<file path="config.mk">
export PLATFORM = asap7
export DESIGN_NAME = seq_pattern_gen
export DESIGN_NICKNAME = d
export VERILOG_FILES = /design/src/rtl/seq_pkg.sv /design/src/rtl/seq_shift_chan.sv /design/src/rtl/seq_pattern_gen.sv
export SDC_FILE = /design/constraint.sdc
export NUM_CORES = 1
export LEC_CHECK = 0
export ABC_AREA = 1
export BUFFER_PORTS_ARGS = -buffer_cell BUFx2_ASAP7_75t_R
export CAP_MARGIN = 0
export CORE_ASPECT_RATIO = 0.7
export CORE_MARGIN = 1
export CORE_UTILIZATION = 55
export CORNER = TC
export CTS_CLUSTER_DIAMETER = 50
export DETAILED_ROUTE_END_ITERATION = 6
export PLACE_DENSITY = 0.76
export SYNTH_ARGS = -nofsm -noshare
export SYNTH_HDL_FRONTEND = slang
export SYNTH_SLANG_ARGS = --single-unit
</file>
<file path="constraint.sdc">
# times in ps, capacitances in fF
create_clock -name clk -period 335 [get_ports clk]
set_input_delay 33.5 -clock clk [delete_from_list [all_inputs] [get_ports clk]]
set_output_delay 33.5 -clock clk [all_outputs]
set_load 5 [all_outputs]
</file>
<file path="src/rtl/seq_pkg.sv">
// Shared definitions for the x/y/z serial pattern link: FSM states, line
// selection codes and default patterns agreed with the sequence detector.
package seq_pkg;

    typedef enum logic [1:0] {
        ST_IDLE = 2'b00,
        ST_SEND = 2'b01,
        ST_GAP  = 2'b10,
        ST_FIN  = 2'b11
    } state_t;

    typedef enum logic [1:0] {
        SEL_X   = 2'b00,
        SEL_Y   = 2'b01,
        SEL_Z   = 2'b10,
        SEL_ALL = 2'b11
    } sel_t;

    localparam int unsigned PAT_W = 8;

    // Patterns are right-justified in PAT_W bits; the channel left-aligns them.
    localparam logic [PAT_W-1:0] X_PAT_DEF = 8'b0000_1010;
    localparam int unsigned      X_LEN_DEF = 4;
    localparam logic [PAT_W-1:0] Y_PAT_DEF = 8'b0000_0111;
    localparam int unsigned      Y_LEN_DEF = 3;
    localparam logic [PAT_W-1:0] Z_PAT_DEF = 8'b0000_0010;
    localparam int unsigned      Z_LEN_DEF = 2;

    function automatic logic [3:0] max3(input logic [3:0] a, input logic [3:0] b,
                                        input logic [3:0] c);
        logic [3:0] m;
        m = (a > b) ? a : b;
        return (m > c) ? m : c;
    endfunction

endpackage

</file>
<file path="src/rtl/seq_shift_chan.sv">
// One serial line: loads a pattern MSB-first and shifts it out one bit per
// clock; bits past the pattern length come out as zero.
module seq_shift_chan
    import seq_pkg::*;
(
    input  logic             clk,
    input  logic             reset,
    input  logic             load,
    input  logic             shift_en,
    input  logic [PAT_W-1:0] pattern,
    input  logic [3:0]       length,
    output logic             bit_out
);

    logic [PAT_W-1:0] sr;
    logic [PAT_W-1:0] aligned;

    always_comb begin
        aligned = pattern << (4'd8 - length);
    end

    // The MSB goes straight to the output on load so the first bit appears
    // in the cycle after the request; any idle cycle forces the line low.
    always_ff @(posedge clk) begin
        if (reset) begin
            sr      <= '0;
            bit_out <= 1'b0;
        end else if (load) begin
            bit_out <= aligned[PAT_W-1];
            sr      <= {aligned[PAT_W-2:0], 1'b0};
        end else if (shift_en) begin
            bit_out <= sr[PAT_W-1];
            sr      <= {sr[PAT_W-2:0], 1'b0};
        end else begin
            bit_out <= 1'b0;
        end
    end

endmodule

</file>
<file path="src/rtl/seq_pattern_gen.sv">
// Serial pattern transmitter for the x/y/z sequence detector: sends the
// selected pattern(s) rep times with a GAP-cycle idle gap between frames.
module seq_pattern_gen
    import seq_pkg::*;
#(
    parameter logic [PAT_W-1:0] X_PAT = X_PAT_DEF,
    parameter int unsigned      X_LEN = X_LEN_DEF,
    parameter logic [PAT_W-1:0] Y_PAT = Y_PAT_DEF,
    parameter int unsigned      Y_LEN = Y_LEN_DEF,
    parameter logic [PAT_W-1:0] Z_PAT = Z_PAT_DEF,
    parameter int unsigned      Z_LEN = Z_LEN_DEF,
    parameter int unsigned      GAP   = 1,
    parameter int unsigned      REP_W = 4
) (
    input  logic             clk,
    input  logic             reset,
    input  logic             start,
    input  logic [1:0]       sel,
    input  logic [REP_W-1:0] rep,
    output logic             x,
    output logic             y,
    output logic             z,
    output logic             busy,
    output logic             done,
    output logic             err
);

    localparam logic [3:0]       X_L     = 4'(X_LEN);
    localparam logic [3:0]       Y_L     = 4'(Y_LEN);
    localparam logic [3:0]       Z_L     = 4'(Z_LEN);
    localparam logic [3:0]       GAP_C   = 4'(GAP);
    localparam logic [REP_W-1:0] REP_ONE = 1;

    state_t           state_q, state_d;
    sel_t             sel_q, sel_d, sel_eff;
    logic [2:0]       idx_q, idx_d;
    logic [2:0]       last_q, last_d;
    logic [REP_W-1:0] rep_q, rep_d;
    logic [3:0]       gap_q, gap_d;
    logic             busy_d, done_d, err_d;
    logic             load, shift_en;
    logic [3:0]       len_in;
    logic [PAT_W-1:0] x_pat, y_pat, z_pat;

    always_comb begin
        case (sel_t'(sel))
            SEL_X:   len_in = X_L;
            SEL_Y:   len_in = Y_L;
            SEL_Z:   len_in = Z_L;
            default: len_in = max3(X_L, Y_L, Z_L);
        endcase
    end

    // A load from IDLE uses the live sel; reloads between repetitions use the latched one.
    always_comb begin
        sel_eff = (state_q == ST_IDLE) ? sel_t'(sel) : sel_q;
        x_pat   = (sel_eff == SEL_X || sel_eff == SEL_ALL) ? X_PAT : '0;
        y_pat   = (sel_eff == SEL_Y || sel_eff == SEL_ALL) ? Y_PAT : '0;
        z_pat   = (sel_eff == SEL_Z || sel_eff == SEL_ALL) ? Z_PAT : '0;
    end

    always_comb begin
        state_d  = state_q;
        sel_d    = sel_q;
        idx_d    = idx_q;
        last_d   = last_q;
        rep_d    = rep_q;
        gap_d    = gap_q;
        busy_d   = 1'b0;
        done_d   = 1'b0;
        err_d    = 1'b0;
        load     = 1'b0;
        shift_en = 1'b0;
        case (state_q)
            ST_IDLE: begin
                if (start) begin
                    if (rep == '0) begin
                        err_d = 1'b1;
                    end else begin
                        sel_d   = sel_t'(sel);
                        rep_d   = rep;
                        last_d  = 3'(len_in - 4'd1);
                        idx_d   = 3'(len_in - 4'd1);
                        load    = 1'b1;
                        busy_d  = 1'b1;
                        state_d = ST_SEND;
                    end
                end
            end
            ST_SEND: begin
                busy_d = 1'b1;
                if (idx_q != 3'd0) begin
                    idx_d    = idx_q - 3'd1;
                    shift_en = 1'b1;
                end else begin
                    rep_d = rep_q - REP_ONE;
                    if (rep_q != REP_ONE) begin
                        if (GAP_C != 4'd0) begin
                            gap_d   = GAP_C - 4'd1;
                            state_d = ST_GAP;
                        end else begin
                            load  = 1'b1;
                            idx_d = last_q;
                        end
                    end else begin
                        busy_d  = 1'b0;
                        done_d  = 1'b1;
                        state_d = ST_FIN;
                    end
                end
            end
            ST_GAP: begin
                busy_d = 1'b1;
                if (gap_q == 4'd0) begin
                    load    = 1'b1;
                    idx_d   = last_q;
                    state_d = ST_SEND;
                end else begin
                    gap_d = gap_q - 4'd1;
                end
            end
            default: begin
                state_d = ST_IDLE;
            end
        endcase
    end

    always_ff @(posedge clk) begin
        if (reset) begin
            state_q <= ST_IDLE;
            sel_q   <= SEL_X;
            idx_q   <= '0;
            last_q  <= '0;
            rep_q   <= '0;
            gap_q   <= '0;
            busy    <= 1'b0;
            done    <= 1'b0;
            err     <= 1'b0;
        end else begin
            state_q <= state_d;
            sel_q   <= sel_d;
            idx_q   <= idx_d;
            last_q  <= last_d;
            rep_q   <= rep_d;
            gap_q   <= gap_d;
            busy    <= busy_d;
            done    <= done_d;
            err     <= err_d;
        end
    end

    seq_shift_chan u_x (
        .clk(clk), .reset(reset), .load(load), .shift_en(shift_en),
        .pattern(x_pat), .length(X_L), .bit_out(x)
    );

    seq_shift_chan u_y (
        .clk(clk), .reset(reset), .load(load), .shift_en(shift_en),
        .pattern(y_pat), .length(Y_L), .bit_out(y)
    );

    seq_shift_chan u_z (
        .clk(clk), .reset(reset), .load(load), .shift_en(shift_en),
        .pattern(z_pat), .length(Z_L), .bit_out(z)
    );

endmodule

</file>
==> metrics.yaml <==
clocking:
  clkLatencyLatePin_ps: 52
  numCtsBuffers: 3
  clock-root-buffer: "BUFx2"
  htreeDepth: 1
  cts_setup_buffers: 0
  hold_buffers: 0
  clock-sinks: 27
  cts_tree: "done"
  ctsResizeCount: 0
  cts.path.max_buffers: 2
  clk_pin_slew_ps: 45
timing:
  drv_slew: 0
  setup_tns_ps: 0
  fin_crit_ps: 288
  hold_violations: 0
  fmax_mhz: 3470
  period_share: 0.861
  slew_headroom: 0.636
  setup_viol: 0
  rsz0062_at_grt: "false"
  worst_pin_slew_ps: 116
  clock_skew_ps: 5.12
yosys:
  synthTopCellsByArea: "DFFHQNx1, NAND2x1, AOI21x1, NOR2x1, OAI21x1"
  netlist_instances: 188
  synth_fa_ha_area_frac: 0
  avgSynthCellArea_um2: 0.121
  synth_cell_types: 25
  yosys.area_share.simple: 0.300
  synthXorXnorAreaFrac: 0.0141
  yosys.area.top_type: "DFFHQNx1"
  ys_async_sr_fraction: 0
  synth_area_um2: 22.8
  synth-compound-area-share: 0.256
  synth_top_cell_area_share: 0.346
  ys_seq_elements: 27
  yosys_warnings: 1
  synth_flop_cell: "DFFHQNx1"
  ys_seq_area_frac: 0.346
  ys_top_cells_by_count: "INVx1, NAND2x1, DFFHQNx1"
  postSynthNetCount: 197
  synth_comb_area_leader: "simple AND/OR/NAND/NOR gates"
setup_path:
  cp.arrival_ps: 330
  rr_worst_depth: 7
  r2r_end: "gap_q[3]"
  worstReg2RegStart: "state_q[1]"
  start_kind: "flop"
  endpoint_kind: "flop"
  setup.worst_path.end: "gap_q[3]"
  worstSetupPathType: "flop to flop"
  critPathLaunch: "state_q[1]"
  crit_fanout: 9
  reg2reg_slack_ps: 47
  worstPathRequired_ps: 377
drt:
  drt_iter0_drc: 21
  wl_per_cell_um: 1.54
  viasPerCell: 6.23
  drtAntennaViolNets: 0
  routed_wirelength_um: 372
  dr.pass1.iters: 4
  drc: 0
  vias: 1507
power:
  p_leak_nw: 19.3
  pwr-share-seq: 0.463
  vdd_drop_max_uv: 2830
  pwr-share-clk: 0.155
  switchingPower_mw: 0.100
  powerDensity_nw_per_um2: 10400
  power_frac_comb: 0.383
  switching_share: 0.384
  intPower_mw: 0.160
grt:
  overflow: 0
  grt_pass1_wl_um: 640
  grt_pass1_vias: 1410
  grt_usage: 0.0720
  grt_max_degree: 18
min_path:
  worstHoldPathCells: 3
  hold_path_class: "primary input to flop"
floorplanning:
  die_w_um: 9.69
  rows: 19
  top_level_ports: 15
  die_area_um2: 71.5
  die_h_um: 7.38
  core_area_um2: 39.1
  initial_core_util: 0.583
final_layout:
  layout.nets: 214
  antenna_cells: 0
  area_delta_synth_final_pct: 9.80
  num-fill-cells: 226
  final_util: 0.640
  drive_gt1_frac: 0.221
placement:
  portBuffers: 14
  gp_congestion: 0.541
  dp_hpwl_um: 303
outcome:
  outcome: "completed"
flow_run:
  maxCapViolCount: 0
-- stage by stage --
step	hold WS, ps	total power [mW]	area, um2	instances	setup WS (ps)
after floorplan	47.5	0.212	22.8	188	69.0
after global placement	53.2	0.223	24.7	238	57.3
after detailed placement	53.6	0.225	24.7	238	50.2
after CTS	4.63	0.262	25.0	242	46.0
after global routing	2.82	0.269	25.0	242	36.4
final	3.43	0.261	25.0	242	46.7
-- area by class of cell --
| cell class | instances | area (um2) | area share |
|---|---|---|---|
| Tap cell | 38 | 1.11 | 0.0443 |
| Clock buffer | 4 | 0.292 | 0.0117 |
| Sequential cell | 27 | 7.87 | 0.315 |
| Timing Repair Buffer | 16 | 1.20 | 0.0478 |
| Multi-Input combinational cell | 124 | 13.0 | 0.519 |
| Inverter | 33 | 1.56 | 0.0624 |
-- flip-flops by register name (all words and copies together), names as in the netlist --
register	count
done	1
u_z.bit_out	1
u_x.sr	2
busy	1
u_y.sr	2
u_y.bit_out	1
u_x.bit_out	1
last_q	2
state_q	2
rep_q	4
gap_q	4
idx_q	3
sel_q	2
err	1
-- per-layer routing --
layer	global-route usage	vias up	wire length [um]
M6	0	0	0
M1	-	630	-
M7	0	-	0
M2	0.178	795	161
M4	0.0283	9	38
M5	0.0128	0	5
M3	0.132	73	166
-- worst max-delay path: stages (launching register included) --
cell and delay, ps:
DFFHQNx1 86, INVx4 15, NOR2x2 25, OAI21x1 53, NAND2x2 45, INVx4 15
NAND2x1 15, OA21x2 23
-- cell usage in the layout, fill, tap and decap left out --
| cell type | n |
|---|---|
| NOR2x1 | 20 |
| BUFx2 | 18 |
| NAND2x1 | 29 |
| AOI21x1 | 17 |
| XOR2x2 | 2 |
| OAI21x1 | 12 |
| AOI211x1 | 2 |
| NAND3x1 | 4 |
| BUFx3 | 2 |
| AND2x2 | 5 |
| INVx4 | 2 |
| OA211x2 | 3 |
| OR3x1 | 1 |
| OA21x2 | 7 |
| INVx1 | 29 |
| INVx2 | 2 |
| NAND3x2 | 1 |
| AND4x1 | 1 |
| AO21x1 | 10 |
| AOI22x1 | 1 |
| DFFHQNx1 | 27 |
| OR4x1 | 1 |
| NOR2x2 | 1 |
| AND3x1 | 5 |
| NAND2x2 | 2 |
-- logic make-up (layout without fill, tap and decap cells) --
| kind of cell | count (synthesis) | count (layout) |
|---|---|---|
| AO/OA/AOI/OAI | 52 | 52 |
| buffers and inverters | 37 | 53 |
| XOR/XNOR | 2 | 2 |
| flip-flops | 27 | 27 |
| AND/OR/NAND/NOR | 70 | 70 |
-- power by group through the flow --
stage	clock network [mW]	logic (mW)	registers (mW)
4_1_cts	0.0409	0.100	0.121
5_1_grt	0.0429	0.104	0.121
2_1_floorplan	0	0.0875	0.124
3_5_place_dp	0	0.0997	0.125
6_report	0.0403	0.0997	0.121
3_3_place_gp	0	0.0978	0.125
-- worst min path at each step --
stage                    from   endpoint  slack (ps)
finish                 rep[3]        err           3
global route           rep[3]        err           3
CTS                    rep[3]        err           5
detailed placement  last_q[0]  last_q[0]          54
global placement    last_q[0]  last_q[0]          53
floorplan              rep[3]        err          47
No activity file was read; power rests on OpenSTA's default activity.
